<file path="src/rtl/fp_pkg.sv">
// Shared IEEE-754 single-precision field positions, flag layout and
// queue entry payload for the floating-point pipeline stages.
package fp_pkg;

  localparam int unsigned WORD_W   = 32;
  localparam int unsigned SIGN_BIT = 31;
  localparam int unsigned EXP_MSB  = 30;
  localparam int unsigned EXP_LSB  = 23;
  localparam int unsigned MANT_MSB = 22;
  localparam int unsigned EXP_W    = EXP_MSB - EXP_LSB + 1;

  localparam logic [EXP_W-1:0] EXP_MAX = 8'hFF;

  localparam int unsigned FLG_EXC  = 0;
  localparam int unsigned FLG_ZERO = 1;
  localparam int unsigned FLG_INF  = 2;
  localparam int unsigned FLG_NAN  = 3;
  localparam int unsigned FLG_DEN  = 4;
  localparam int unsigned FLAG_W   = 5;

  typedef struct packed {
    logic [WORD_W-1:0] data;
    logic [FLAG_W-1:0] flags;
  } fp_entry_t;

endpackage

</file>
<file path="src/rtl/fp_result_queue_if.sv">
// Producer/consumer handshake bundle of the result queue; the queue
// itself uses the slave view, the surrounding pipeline the master view.
interface fp_result_queue_if;
  import fp_pkg::*;

  logic              in_valid;
  logic [WORD_W-1:0] in_data;
  logic              in_exception;
  logic              in_ready;
  logic              out_valid;
  logic [WORD_W-1:0] out_data;
  logic [FLAG_W-1:0] out_flags;
  logic              out_ready;

  modport master (
    output in_valid, in_data, in_exception, out_ready,
    input  in_ready, out_valid, out_data, out_flags
  );

  modport slave (
    input  in_valid, in_data, in_exception, out_ready,
    output in_ready, out_valid, out_data, out_flags
  );

endinterface

</file>
<file path="src/rtl/fp_classify.sv">
// Combinational IEEE-754 single-precision classifier: zero, infinity,
// NaN or denormal; normal numbers raise none of the four flags.
module fp_classify
  import fp_pkg::*;
(
  input  logic [WORD_W-1:0] i_word,
  output logic              o_zero,
  output logic              o_inf,
  output logic              o_nan,
  output logic              o_den
);

  logic [EXP_W-1:0]  w_exp;
  logic [MANT_MSB:0] w_mant;
  logic              w_mant_nz;
  logic              w_unused_sign;

  assign w_exp         = i_word[EXP_MSB:EXP_LSB];
  assign w_mant        = i_word[MANT_MSB:0];
  assign w_mant_nz     = |w_mant;
  // Sign never changes the class of a value.
  assign w_unused_sign = i_word[SIGN_BIT];

  assign o_zero = (w_exp == '0)      & ~w_mant_nz;
  assign o_den  = (w_exp == '0)      &  w_mant_nz;
  assign o_inf  = (w_exp == EXP_MAX) & ~w_mant_nz;
  assign o_nan  = (w_exp == EXP_MAX) &  w_mant_nz;

endmodule

</file>
<file path="src/rtl/fp_result_queue.sv">
// Result FIFO behind the FP adder: classifies and buffers each result,
// keeps a sticky overflow flag and a saturating exception counter.
module fp_result_queue
  import fp_pkg::*;
#(
  parameter int unsigned DEPTH = 4,
  parameter int unsigned CNT_W = 8
) (
  input  logic                    i_clk,
  input  logic                    i_rst,
  fp_result_queue_if.slave        io_q,
  input  logic                    i_clear_stats,
  output logic [$clog2(DEPTH):0]  o_count,
  output logic                    o_overflow,
  output logic [CNT_W-1:0]        o_exc_count
);

  localparam int unsigned PTR_W = $clog2(DEPTH);
  localparam int unsigned OCC_W = PTR_W + 1;
  localparam logic [CNT_W-1:0] EXC_MAX = '1;

  fp_entry_t         r_mem [DEPTH];
  logic [PTR_W-1:0]  r_wr_ptr;
  logic [PTR_W-1:0]  r_rd_ptr;
  logic [OCC_W-1:0]  r_count;
  logic              r_overflow;
  logic [CNT_W-1:0]  r_exc_count;

  logic              w_in_ready;
  logic              w_out_valid;
  logic              w_push;
  logic              w_pop;
  logic              w_zero;
  logic              w_inf;
  logic              w_nan;
  logic              w_den;
  logic [FLAG_W-1:0] w_flags;
  fp_entry_t         w_head;

  fp_classify u_classify (
    .i_word (io_q.in_data),
    .o_zero (w_zero),
    .o_inf  (w_inf),
    .o_nan  (w_nan),
    .o_den  (w_den)
  );

  // Handshake depends on registered occupancy only.
  assign w_in_ready  = (r_count != OCC_W'(DEPTH));
  assign w_out_valid = (r_count != '0);
  assign w_push      = io_q.in_valid & w_in_ready;
  assign w_pop       = w_out_valid & io_q.out_ready;

  always_comb begin
    w_flags           = '0;
    w_flags[FLG_EXC]  = io_q.in_exception;
    w_flags[FLG_ZERO] = w_zero;
    w_flags[FLG_INF]  = w_inf;
    w_flags[FLG_NAN]  = w_nan;
    w_flags[FLG_DEN]  = w_den;
  end

  // Storage is deliberately left out of reset.
  always_ff @(posedge i_clk) begin
    if (w_push) begin
      r_mem[r_wr_ptr] <= '{data: io_q.in_data, flags: w_flags};
    end
  end

  always_ff @(posedge i_clk or posedge i_rst) begin
    if (i_rst) begin
      r_wr_ptr <= '0;
      r_rd_ptr <= '0;
      r_count  <= '0;
    end else begin
      if (w_push) r_wr_ptr <= r_wr_ptr + PTR_W'(1);
      if (w_pop)  r_rd_ptr <= r_rd_ptr + PTR_W'(1);
      case ({w_push, w_pop})
        2'b10:   r_count <= r_count + OCC_W'(1);
        2'b01:   r_count <= r_count - OCC_W'(1);
        default: r_count <= r_count;
      endcase
    end
  end

  // Clear beats any coinciding overflow or exception event.
  always_ff @(posedge i_clk or posedge i_rst) begin
    if (i_rst) begin
      r_overflow  <= 1'b0;
      r_exc_count <= '0;
    end else if (i_clear_stats) begin
      r_overflow  <= 1'b0;
      r_exc_count <= '0;
    end else begin
      if (io_q.in_valid & ~w_in_ready) r_overflow <= 1'b1;
      if (w_push & io_q.in_exception & (r_exc_count != EXC_MAX)) begin
        r_exc_count <= r_exc_count + CNT_W'(1);
      end
    end
  end

  assign w_head = r_mem[r_rd_ptr];

  assign io_q.in_ready  = w_in_ready;
  assign io_q.out_valid = w_out_valid;
  assign io_q.out_data  = w_out_valid ? w_head.data  : '0;
  assign io_q.out_flags = w_out_valid ? w_head.flags : '0;

  assign o_count     = r_count;
  assign o_overflow  = r_overflow;
  assign o_exc_count = r_exc_count;

endmodule

</file>
<file path="src/flat_wrapper.sv">
// flat-port wrapper written by rule: the top's interface ports become plain ports
module fp_result_queue_flat import fp_pkg::*;
#(
  parameter int unsigned DEPTH = 4,
  parameter int unsigned CNT_W = 8
)
  (i_clk, i_rst, i_clear_stats, o_count, o_overflow, o_exc_count, io_q_in_valid, io_q_in_data, io_q_in_exception, io_q_out_ready, io_q_in_ready, io_q_out_valid, io_q_out_data, io_q_out_flags);
  fp_result_queue_if io_q_i ();
  input  logic i_clk;
  input  logic i_rst;
  input  logic i_clear_stats;
  output logic [$clog2(DEPTH):0] o_count;
  output logic o_overflow;
  output logic [CNT_W-1:0] o_exc_count;
  input wire logic [$bits(io_q_i.in_valid)-1:0] io_q_in_valid;
  input wire logic [$bits(io_q_i.in_data)-1:0] io_q_in_data;
  input wire logic [$bits(io_q_i.in_exception)-1:0] io_q_in_exception;
  input wire logic [$bits(io_q_i.out_ready)-1:0] io_q_out_ready;
  output wire logic [$bits(io_q_i.in_ready)-1:0] io_q_in_ready;
  output wire logic [$bits(io_q_i.out_valid)-1:0] io_q_out_valid;
  output wire logic [$bits(io_q_i.out_data)-1:0] io_q_out_data;
  output wire logic [$bits(io_q_i.out_flags)-1:0] io_q_out_flags;
  assign io_q_i.in_valid = io_q_in_valid;
  assign io_q_i.in_data = io_q_in_data;
  assign io_q_i.in_exception = io_q_in_exception;
  assign io_q_i.out_ready = io_q_out_ready;
  assign io_q_in_ready = io_q_i.in_ready;
  assign io_q_out_valid = io_q_i.out_valid;
  assign io_q_out_data = io_q_i.out_data;
  assign io_q_out_flags = io_q_i.out_flags;
  fp_result_queue #(.DEPTH(DEPTH), .CNT_W(CNT_W)) u_core (.i_clk(i_clk), .i_rst(i_rst), .io_q(io_q_i), .i_clear_stats(i_clear_stats), .o_count(o_count), .o_overflow(o_overflow), .o_exc_count(o_exc_count));
endmodule
</file>
<file path="config.mk">
export PLATFORM = ihp-sg13g2
export DESIGN_NAME = fp_result_queue_flat
export DESIGN_NICKNAME = d
export VERILOG_FILES = /design/src/rtl/fp_pkg.sv /design/src/rtl/fp_result_queue_if.sv /design/src/rtl/fp_classify.sv /design/src/rtl/fp_result_queue.sv /design/src/flat_wrapper.sv
export SDC_FILE = /design/constraint.sdc
export NUM_CORES = 1
export LEC_CHECK = 0
export BUFFER_PORTS_ARGS = -buffer_cell sg13g2_buf_2
export CAP_MARGIN = 20
export CORE_MARGIN = 20
export CORE_UTILIZATION = 45
export CTS_BUF_LIST = sg13g2_buf_4 sg13g2_buf_8
export DETAILED_ROUTE_END_ITERATION = 12
export PLACE_DENSITY_LB_ADDON = 0.12
export SYNTH_ARGS = -nofsm -noshare
export SYNTH_HDL_FRONTEND = slang
export SYNTH_SLANG_ARGS = --single-unit
</file>
<file path="constraint.sdc">
create_clock -name i_clk -period 2.1 [get_ports i_clk]
set_input_delay 0.21 -clock i_clk [delete_from_list [all_inputs] [get_ports i_clk]]
set_output_delay 0.21 -clock i_clk [all_outputs]
set_load 0.02 [all_outputs]
</file>
==> Word-level counts from Yosys, hierarchy flattened <==
Memories as Yosys holds them, arrays and structs flattened.
Cells that the tools add are included.
{ "classes": {"addsub": 5, "n_eq_ne": 5, "mux": 9, "bitwise": 11, "reduce_logical": 6} }
{ "ops": {"columns": ["cell", "count"], "rows": [
  ["2-to-1 mux 32 bit", 1],
  ["OR reduction 23 bit", 1],
  ["2-to-1 mux 8 bit", 2],
  ["AND 1 bit", 9],
  ["adder 8 x 1 -> 8 bit, second input constant", 1],
  ["== test 8 bit, second input constant", 1],
  ["zero test 8 bit", 1],
  ["inequality test 8 bit, second input constant", 1],
  ["case mux 3 bit (2 select lines)", 1],
  ["nonzero test 2 bit", 3],
  ["2-to-1 mux 5 bit", 1],
  ["adder 2 x 1 -> 2 bit, second input constant", 2],
  ["2-to-1 mux 1 bit", 4],
  ["adder 3 x 1 -> 3 bit, second input constant", 1],
  ["inequality test 3 bit, second input constant", 1],
  ["nonzero test 3 bit", 1],
  ["subtractor 3 x 1 -> 3 bit, second input constant", 1],
  ["== test 2 x 1 -> 1 bit, second input constant", 1],
  ["== test 2 bit, second input constant", 1],
  ["inverter 1 bit", 2]
]} }
{ "totals": {"regBits": 16, "mem_bits_rw": 148, "input_bits": 38, "out_inout_bits": 51, "elab_cells": 42, "n_memories": 1} }
{ "mem_list": {"columns": ["name", "depth", "width", "rd", "rd_clocked_by_memory_dff", "wr", "line_no", "source"], "rows": [
  ["u_core.r_mem", 4, 37, 1, 0, 1, "fp_result_queue.sv:22", "fp_entry_t r_mem [DEPTH];"]
]} }

==> Longest topological paths before layout <==
Gate-level depths: netlist of the first run.
{ "depth": {"depth_word": 6, "depth_mapped": 9, "depth_no_buf": 4} }

==> By module <==
From an unflattened synthesis of the first run, not the netlist that was laid out.
{ "unflattened": {"cells_unflattened": 524, "area_unflattened_um2": 14248.5} }
{ "by_module_without_submodules": {"columns": ["module", "instances", "cells_per_inst", "area_each_um2", "seq_area_each_um2"], "rows": [
  ["fp_result_queue", 1, 504, 14014.4, 8034.2],
  ["fp_classify", 1, 20, 234.1, 0.0]
]} }

==> Least setup slack after synthesis of the first run <==
No wires, ideal clock.
{ "synth_path": {"kind": "flip-flop to flip-flop", "startpoint": "register u_core.r_count[0], in the netlist u_core.o_count[0]", "endpoint": "memory u_core.r_mem[1][19] (netlist bit)", "setup_ps": 118, "arrival_time_ps": 1094, "required_ps": 1982, "path_slack_ps": 888, "path_stages_with_launch": 10, "n_path_buf": 5, "synth_period_minus_slack_ps": 1212, "cell_sequence": "dfrbpq_1 -> buf_8 -> nor2_2 -> a21o_2 -> buf_8 -> or2_1 -> buf_8 -> buf_16 -> buf_16 -> mux2_1"} }
{ "synth_via": {"elab_chain_cells": 4} }
{ "synth_lines": {"columns": ["element", "line_no", "source"], "rows": [
  ["from (decl)", "fp_result_queue.sv:25", "logic [OCC_W-1:0] r_count;"],
  ["from (signal assigned)", "fp_result_queue.sv:79", "2'b10: r_count <= r_count + OCC_W'(1);"],
  ["from (signal assigned)", "fp_result_queue.sv:80", "2'b01: r_count <= r_count - OCC_W'(1);"],
  ["from (signal assigned)", "fp_result_queue.sv:81", "default: r_count <= r_count;"],
  ["inequality test 3 bit", "fp_result_queue.sv:49", "assign w_in_ready = (r_count != OCC_W'(DEPTH));"],
  ["AND 1 bit", "fp_result_queue.sv:51", "assign w_push = io_q.in_valid & w_in_ready;"],
  ["2-to-1 mux 1 bit", "fp_result_queue.sv:65", "if (w_push) begin"],
  ["2-to-1 mux 1 bit (implied by the code)", "fp_result_queue.sv:66", "r_mem[r_wr_ptr] <= '{data: io_q.in_data, flags: w_flags};"],
  ["to (decl)", "fp_result_queue.sv:22", null]
]} }
Every way passes these cells.

==> Worst setup path in the final report of the first run <==
{ "layout_path": {"startpoint": "register u_core.r_rd_ptr[0]", "endpoint": "output io_q_out_data[6]"} }
{ "layout_via": {"elab_chain_cells": 2} }
{ "layout_lines": {"columns": ["element", "line_no", "source"], "rows": [
  ["from (decl)", "fp_result_queue.sv:24", "logic [PTR_W-1:0] r_rd_ptr;"],
  ["from (signal assigned)", "fp_result_queue.sv:77", "if (w_pop) r_rd_ptr <= r_rd_ptr + PTR_W'(1);"],
  ["memory (4 x 37 bit)", null, null],
  ["2-to-1 mux 32 bit", "fp_result_queue.sv:106", "assign io_q.out_data = w_out_valid ? w_head.data : '0;"],
  ["to (decl)", "flat_wrapper.sv:21", "output wire logic [$bits(io_q_i.out_data)-1:0] io_q_out_data;"]
]} }
Every way passes these cells.

==> key figures, run 1 <==
Status
  • Outcome: complete, but fails checks
  • Failing checks: max-fanout violations

Timing
  • Setup TNS: 0 ns
  • Setup Skew: 0.00792 ns
  • Final Max Tran Viols: 0
  • Slew @ Worst Pin: 0.457 ns
  • Final hold vios: 0
  • Max-fanout violation count: 1
  • Setup Viol. Count Final: 0
  • WHS: 0.0494 ns
  • Slew HR: 81.8%
  • Peak Freq: 558 MHz
  • RSZ-0062 raised after global routing: false
  • Final Cycle Share: 85.3%
  • Min Clock Period, post-route: 1.79 ns

Synth
  • Top cells by area, synth: dfrbpq_1 57%, mux2_1 18%, mux4_1 9.9%
  • Yosys warns: 1
  • Post-synthesis simple-gate area fraction: 6.45%
  • Main combinational cell family by area after synthesis: multiplexers
  • Register bit total from synthesis: 164
  • Compound-Gate Fraction of Synth Area: 2.68%
  • Synthesized area: 0.0142 mm2
  • Sequential share of the synthesized area: 56.7%
  • Post-synth top area share: 56.7%
  • Mux share of post-synthesis cell area: 28.1%
  • Main synth FF type: dfrbpq_1
  • Yosys top cell by area: dfrbpq_1
  • Post-Syn Instances: 529
  • Post-Syn Area per Cell: 26.8 um2
  • Yosys cell types: 34
  • Xor/xnor share of the synthesized area: 0.717%

GRT
  • Vias in the first global route: 5487
  • Largest net degree at the start of global routing: 17
  • First-pass GRT wire length: 39100 um
  • Grt total ovfl: 0
  • Total Routing Usage GR: 7.21%
  • Initial antenna violation count: 0

Worst setup path
  • Kind of critical path: flop to primary output
  • Critical Path Start Type: flop
  • Worst-path fanout max: 8
  • Crit path capture type: primary output
  • Worst Path Arrival: 1.58 ns
  • Critical Path RT: 1.89 ns

Power and ir drop
  • Peak VDD IR: 6270 uV
  • Leak: 985 nW
  • Power consumption: 13.3 mW
  • PD cells: 787 mW/mm2

Final layout
  • N_diodes: 0
  • Most frequent cells in the layout: 164 x dfrbpq_1, 148 x tiehi, 137 x mux2_1
  • Nets: 865
  • Layout cell share with drive strength beyond 1: 19.2%
  • Most common cell after layout, fill and taps aside: dfrbpq_1
  • Multi-input gate area: 0.00537 mm2
  • Area growth syn-to-layout: 19.4%
  • Sequential Area: 0.00803 mm2
  • FILL cells: 1600

CTS
  • CTS Buf Count: 49
  • CTS resizes: 0
  • CTS clk-pin slew, worst paths: 0.02 ns
  • Clock sink count: 164
  • Worst-skew pair later-pin latency: 0.31 ns
  • H-tree Lvls: 5
  • CTS tree: built
  • CTS max path bufs: 3
  • Hold_buf cts: 0
  • Post-CTS setup buffer count: 0
  • Root buffer cell: buf_8

Die
  • Die W: 217 um
  • Die ar.: 0.0473 mm2
  • Die Ht: 217 um
  • N_taps: 0
  • Row Count: 46
  • Initial Util: 46.0%
  • CORE AREA: 0.0308 mm2
  • # IOs: 89

Place
  • IO buf count: 88
  • Post-DP HPWL: 19000 um
  • GPL Wtd Cong: 0.515

Routing
  • Drt wl/cell: 30.5 um
  • Via-per-instance ratio: 5.76
  • First drt pass iteration count: 4
  • Drt drc: 0
  • Final WL: 25300 um
  • Post-route ant nets: 0
  • Via count: 4771
  • 1st-iter DRT viols: 150

Job
  • Max-cap violation count: 0

Worst hold path
  • Hold Crit Class: input port to flop
## critical path, stage by stage (launching register included)
cell      delay, ns
dfrbpq_1       0.33
buf_1          0.21
buf_2          0.26
mux4_1         0.29
and2_1         0.09
buf_2          0.10
## sequential cells by signal, summed over array words and instances (netlist names)
signal / flops
u_core.o_count: 3
u_core.o_exc_count: 8
u_core.o_overflow: 1
u_core.r_mem: 148
u_core.r_rd_ptr: 2
u_core.r_wr_ptr: 2
## cell usage after synthesis (3+ instances only)
master / count
nor4_2: 4
and2_1: 38
buf_2: 8
and4_1: 4
a21o_1: 4
buf_16: 3
a21oi_1: 9
inv_1: 9
mux4_1: 37
xnor2_1: 7
nor2b_1: 3
nand4_1: 5
nand2_1: 9
o21ai_1: 20
nor4_1: 4
mux2_2: 4
buf_8: 16
dfrbpq_1: 164
mux2_1: 137
nand3_1: 7
buf_1: 9
or2_1: 5
nor2_1: 5
buf_4: 4
## where the power goes
group | internal, mW | switching [mW]
clock network | 1.71 | 0.926
logic | 2.39 | 1.72
registers | 6.08 | 0.497
total | 10.2 | 3.14
## per-stage QoR
step / setup WS, ns / area (um2) / std cells / utilization [%]
5_1_grt: 0.126 / 16900 / 829 / 54.9
2_1_floorplan: 0.888 / 15200 / 676 / -
6_report: 0.309 / 16900 / 829 / 54.9
3_3_place_gp: 0.524 / 15700 / 776 / 51.1
3_5_place_dp: 0.512 / 15700 / 776 / 51.1
4_1_cts: 0.247 / 16900 / 829 / 54.9
## cell type report
cell class,count,area share [%]
timing repair buffer,140,7.18
multi-input combinational,315,31.7
clock buffer,49,6.83
clock inverter,4,0.129
sequential,164,47.5
tie,148,6.35
inverter,9,0.290
## path summary, 6_finish.rpt
path,to,slack (ns),start,depth (start not counted)
worst max-delay path,io_q_out_data[6],0.31,u_core.r_rd_ptr[0]$_DFFE_PP0P_,5
worst min-delay path,u_core.o_exc_count[3]$_DFFE_PP0P_,0.05,i_clear_stats,2
max in group asynchronous,u_core.o_exc_count[6]$_DFFE_PP0P_,1.68,i_rst,3
worst max register to register,u_core.r_mem[2][5]$_DFFE_PP_,0.54,u_core.o_count[1]$_DFFE_PP0P_,6
worst min register to register,u_core.r_mem[2][3]$_DFFE_PP_,0.29,u_core.r_mem[2][3]$_DFFE_PP_,2
min in group asynchronous,u_core.o_count[1]$_DFFE_PP0P_,0.38,i_rst,3
## cells by family after synthesis
group	Yosys count
multiplexers	178
AND/OR/NAND/NOR	92
AO/OA/AOI/OAI	38
other	1
buffers and inverters	49
XOR/XNOR	7
flip-flops	164
## layer usage
metal | vias to the layer above | share of wire [%] | global-route usage [%] | routed length, um
Metal4 | 0 | 0.23 | 0.0186 | 58
Metal3 | 21 | 47 | 12.2 | 11900
Metal2 | 2199 | 53 | 17.1 | 13300
Metal5 | - | 0 | 0 | 0
Metal1 | 2551 | - | - | -
No activity file was read; power rests on OpenSTA's default activity.
==> inputs of run 2 (changes only) <==
Settings changed: REMOVE_ABC_BUFFERS set to 1, SLEW_MARGIN set to 15.
==> run 2 against run 1 <==
Compared with the run above: the flow still finishes with violations (max-fanout violations); critical endpoint is now io_q_out_data[7]; sequential share of layout area down 0.16 points; clock power about the same; routed wire length down 1.5%; power about the same; sequential cell count unchanged; largest cell class unchanged; cell area up 0.34%; register-to-register slack worse by 0.06 ns; die area unchanged; non-clock buffer count up 3.
==> key figures, run 2 (same netlist as run 1, synthesis figures left out) <==
Die
  • Die Ht: 217 um
  • Row Count: 46
  • Initial Util: 46.0%
  • N_taps: 0
  • # IOs: 89
  • Die W: 217 um
  • CORE AREA: 0.0308 mm2
  • Die ar.: 0.0473 mm2

Final layout
  • Max FFs per register: 148
  • Final instance area: 0.0170 mm2
  • Nets: 868
  • Layout cell share with drive strength beyond 1: 19.5%
  • Largest Register: u_core.r_mem
  • Most common cell after layout, fill and taps aside: dfrbpq_1
  • Most frequent cells in the layout: 164 x dfrbpq_1, 148 x tiehi, 137 x mux2_1
  • FILL cells: 1611
  • Area growth syn-to-layout: 19.8%
  • N_diodes: 0

Worst setup path
  • R2r setup slk: 0.48 ns
  • Crit path capture type: primary output
  • Crit path max-delay cell type: dfrbpq_1
  • CP peak stage delay: 0.33 ns
  • Cell chain of the critical path: buf_4 -> buf_2 -> mux4_1 -> and2_1 -> buf_2
  • Worst Path Arrival: 1.58 ns
  • Worst setup startpoint: u_core.r_rd_ptr[0]$_DFFE_PP0P_
  • Reg-to-Reg End: u_core.r_mem[3][7]$_DFFE_PP_
  • Reg2Reg Launch Point: u_core.o_count[1]$_DFFE_PP0P_
  • Critical Path Start Type: flop
  • R2r worst-path depth: 5
  • Kind of critical path: flop to primary output
  • Worst-path fanout max: 8
  • Critical Path RT: 1.89 ns
  • Critical path's most frequent cell: buf_2

GRT
  • Total Routing Usage GR: 7.13%
  • Grt total ovfl: 0
  • Vias in the first global route: 5407
  • Largest net degree at the start of global routing: 17
  • Initial antenna violation count: 0
  • First-pass GRT wire length: 38400 um

Worst hold path
  • Hold Path Cell Cnt: 2
  • Worst Hold End: u_core.o_overflow$_DFFE_PP0P_
  • Hold path startpoint: i_clear_stats
  • Hold Crit Class: input port to flop

Timing
  • Setup Viol. Count Final: 0
  • Slew @ Worst Pin: 0.598 ns
  • Setup Skew: 0.00778 ns
  • Final Max Tran Viols: 0
  • Peak Freq: 558 MHz
  • WHS: 0.0459 ns
  • Final Cycle Share: 85.3%
  • Final hold vios: 0
  • Min Clock Period, post-route: 1.79 ns
  • RSZ-0062 raised after global routing: false
  • Slew HR: 76.2%
  • Max-fanout violation count: 1

CTS
  • CTS Buf Count: 49
  • H-tree Lvls: 5
  • Worst-skew pair later-pin latency: 0.31 ns
  • CTS tree: built
  • CTS max path bufs: 3
  • Clock sink count: 164
  • Hold_buf cts: 0
  • Root buffer cell: buf_8
  • Post-CTS setup buffer count: 0
  • CTS resizes: 0
  • CTS clk-pin slew, worst paths: 0.03 ns

Routing
  • First drt pass iteration count: 4
  • Via count: 4764
  • Via-per-instance ratio: 5.73
  • 1st-iter DRT viols: 137
  • Drt drc: 0
  • Final WL: 24900 um
  • Drt wl/cell: 29.9 um
  • Post-route ant nets: 0

Status
  • Outcome: complete, but fails checks
  • Failing checks: max-fanout violations

Power and ir drop
  • PD cells: 784 mW/mm2
  • Peak VDD IR: 5920 uV
  • Leak: 981 nW

Place
  • Post-DP HPWL: 18800 um
  • IO buf count: 88
  • Post-DP Area: 0.0158 mm2
  • GPL Wtd Cong: 0.537

Job
  • Max-cap violation count: 0
[run 2: area by class of cell]
| class | count | area (um2) | area share (%) |
|---|---|---|---|
| inverters | 9 | 49.0 | 0.289 |
| clock inverters | 4 | 21.8 | 0.128 |
| multi-input cells | 315 | 5370 | 31.6 |
| repair buffers | 143 | 1270 | 7.50 |
| clock buffers | 49 | 1160 | 6.81 |
| tie cells | 148 | 1070 | 6.33 |
| flip-flops and latches | 164 | 8030 | 47.3 |
[run 2: worst max-delay path, delay by kind of cell (launching register included)]
family	cells	cell delay, ns
DFF	1	0.33
and+or+nand+nor	1	0.08
muxes	1	0.29
buffers and inverters	3	0.57
[run 2: report_power, final]
group | internal, mW | switching, mW | total, mW
Clock | 1.71 | 0.910 | 2.62
Sequential | 6.08 | 0.502 | 6.58
Combinational | 2.41 | 1.70 | 4.11
[run 2: worst max path at each step]
stage                               endpoint  depth (start not counted)
2_1_floorplan  u_core.r_mem[3][15]$_DFFE_PP_                          4
3_3_place_gp    u_core.r_mem[3][5]$_DFFE_PP_                          6
3_5_place_dp    u_core.r_mem[3][7]$_DFFE_PP_                          5
4_1_cts                     io_q_out_data[7]                          5
5_1_grt                     io_q_out_data[9]                          7
6_report                    io_q_out_data[7]                          5
[run 2: stage by stage]
| stage | setup TNS [ns] | worst slack, ns | power, mW | utilization (%) | cells |
|---|---|---|---|---|---|
| after floorplan | -3.23 | -0.128 | 9.60 | - | 636 |
| after global placement | 0 | 0.512 | 10.7 | 51.3 | 779 |
| after detailed placement | 0 | 0.464 | 10.8 | 51.3 | 779 |
| after CTS | 0 | 0.240 | 13.5 | 55.1 | 832 |
| after global routing | 0 | 0.166 | 14.0 | 55.1 | 832 |
| final | 0 | 0.308 | 13.3 | 55.1 | 832 |
[run 2: per-layer routing]
metal | share of wire [%] | track usage, % | wire length, um | vias up
Metal1 | - | - | - | 2558
Metal2 | 54 | 17.7 | 13500 | 2174
Metal3 | 45 | 11.5 | 11100 | 30
Metal4 | 1.0 | 0.0742 | 255 | 2
Metal5 | 0.0040 | 0 | 1 | -
==> inputs of run 3 (changes only) <==
==> constraint.sdc (replaced) <==
create_clock -name i_clk -period 2.1 [get_ports i_clk]
set_input_delay 0.42 -clock i_clk [delete_from_list [all_inputs] [get_ports i_clk]]
set_output_delay 0.42 -clock i_clk [all_outputs]
set_load 0.02 [all_outputs]
==> run 3 against run 2 <==
Compared with the run above: the run still ends with max-fanout violations unresolved; via count is 0.25% lower; critical path type unchanged; critical endpoint is now io_q_out_flags[1]; register-to-register slack better by 0.05 ns; cell area is 0.55% lower; power hardly changed; sequential power hardly changed; clock skew is 0.0029 ns higher; critical path depth is 1 lower; first-iteration DRC count is 66% higher; maximum frequency is 6.3% lower.
==> key figures, run 3 (same netlist as run 1, synthesis figures left out) <==
Worst setup path
  • Kind of critical path: flop to primary output
  • Critical Path RT: 1.68 ns
  • Worst Path Arrival: 1.49 ns
  • Reg2Reg Launch Point: u_core.o_count[1]$_DFFE_PP0P_
  • Crit path capture type: primary output
  • Worst-path fanout max: 8
  • Critical Path Start Type: flop
  • Worst setup startpoint: u_core.r_rd_ptr[0]$_DFFE_PP0P_
  • R2r worst-path depth: 6
  • Reg-to-Reg End: u_core.r_mem[1][31]$_DFFE_PP_
  • R2r setup slk: 0.53 ns

GRT
  • First-pass GRT wire length: 39000 um
  • Grt Metal4 use: 0.0835%
  • Metal3 Resource Use GR: 11.7%
  • Initial antenna violation count: 0
  • Busiest grt layer: Metal2
  • Total Routing Usage GR: 7.21%
  • Metal2 Use GR: 17.8%
  • Grt total ovfl: 0
  • Largest net degree at the start of global routing: 17
  • Vias in the first global route: 5392

CTS
  • Worst-skew pair later-pin latency: 0.31 ns
  • Clock sink count: 164
  • Root buffer cell: buf_8
  • CTS max path bufs: 3
  • CTS tree: built
  • CTS clk-pin slew, worst paths: 0.03 ns
  • H-tree Lvls: 5
  • CTS Buf Count: 49

Die
  • Row Count: 46
  • Die W: 217 um
  • # IOs: 89
  • Die ar.: 0.0473 mm2
  • CORE AREA: 0.0308 mm2
  • Initial Util: 46.0%
  • Die Ht: 217 um
  • N_taps: 0

Routing
  • 1st-iter DRT viols: 227
  • Drt wl/cell: 30.7 um
  • Drt drc: 0
  • Final WL: 25300 um
  • Via-per-instance ratio: 5.77
  • Post-route ant nets: 0
  • First drt pass iteration count: 4
  • Via count: 4752

Power and ir drop
  • PD cells: 788 mW/mm2
  • Leak: 981 nW
  • Peak VDD IR: 6560 uV
  • Power consumption: 13.3 mW

Worst hold path
  • Hold Crit Class: input port to flop
  • Hold Path Cell Cnt: 2
  • Worst Hold End: u_core.o_exc_count[7]$_DFFE_PP0P_
  • Hold path startpoint: i_clear_stats

Timing
  • Final Max Tran Viols: 0
  • Setup Viol. Count Final: 0
  • Slew @ Worst Pin: 0.417 ns
  • Slew HR: 83.4%
  • Min Clock Period, post-route: 1.91 ns
  • Peak Freq: 523 MHz
  • RSZ-0062 raised after global routing: false
  • Final Cycle Share: 91.1%
  • Setup Skew: 0.0107 ns
  • Final hold vios: 0
  • Max-fanout violation count: 1

Place
  • IO buf count: 88
  • Post-DP Area: 0.0157 mm2
  • Post-DP HPWL: 18800 um
  • GPL Wtd Cong: 0.535
  • Inst Count DP: 771

Job
  • Max-cap violation count: 0

Status
  • Failing checks: max-fanout violations
  • Outcome: complete, but fails checks

Final layout
  • Nets: 860
  • Area growth syn-to-layout: 19.2%
  • FILL cells: 1618
  • Non-Filler Instances: 824
  • Layout cell share with drive strength beyond 1: 20.0%
  • Largest Register: u_core.r_mem
  • Final instance area: 0.0169 mm2
  • Most frequent cells in the layout: 164 x dfrbpq_1, 148 x tiehi, 137 x mux2_1
  • Most common cell after layout, fill and taps aside: dfrbpq_1
  • N_diodes: 0
  • Max FFs per register: 148
==> run 3: changes by cell type in the layout (fill, tap and decap cells not counted) <==
| cell | change |
|---|---|
| buf_4 | -2 |
| buf_8 | -2 |
| buf_2 | +6 |
| or3_2 | +1 |
| buf_1 | -10 |
| or3_1 | -1 |
==> run 3: layer usage <==
layer / wire [um] / part of all wire, % / vias up
Metal1: - / - / 2544
Metal2: 13500 / 54 / 2161
Metal3: 11300 / 45 / 47
Metal4: 422 / 1.7 / 0
Metal5: 0 / 0 / -
==> run 3: worst max-delay path, cell delays in order, from the launching register on <==
cell	delay (ns)
dfrbpq_1	0.37
buf_2	0.32
mux4_1	0.29
and2_1	0.10
buf_2	0.10
==> run 3: repair_timing <==
item / in CTS / in global routing
setup buffers: 0 / 0
resized for setup: 0 / 1
hold buffers: 0 / 0
endpoints found under the setup margin: 0 / 4
==> run 3: report_power, final <==
part	internal [mW]	switching, mW
combinational	2.38	1.70
sequential	6.08	0.506
clock	1.71	0.935
==> run 3: final cells by class <==
class                           count  area (um2)  area share, %
Sequential cell                   164        8030           47.6
Clock buffer                       49        1160           6.84
Inverter                            9        49.0          0.290
Timing Repair Buffer              135        1180           6.98
Tie cell                          148        1070           6.36
Multi-Input combinational cell    315        5370           31.8
Clock inverter                      4        21.8          0.129
==> run 3: how the worst max path moves through the flow <==
stage	to	slack, ns
detailed placement	u_core.r_mem[3][3]$_DFFE_PP_	0.38
CTS	io_q_out_data[18]	0.1
global placement	u_core.r_mem[3][15]$_DFFE_PP_	0.43
finish	io_q_out_flags[1]	0.19
floorplan	u_core.r_mem[3][15]$_DFFE_PP_	-0.15
global route	io_q_out_data[29]	0.07
==> run 3: stage by stage <==
stage	hold slack [ns]	setup TNS, ns	setup slack, ns	util, %
after floorplan	0.270	-7.59	-0.155	-
after detailed placement	0.290	0	0.384	51.0
final	0.263	0	0.187	54.8
after global routing	0.211	0	0.0725	54.8
after global placement	0.287	0	0.431	51.0
after CTS	0.249	0	0.0956	54.8
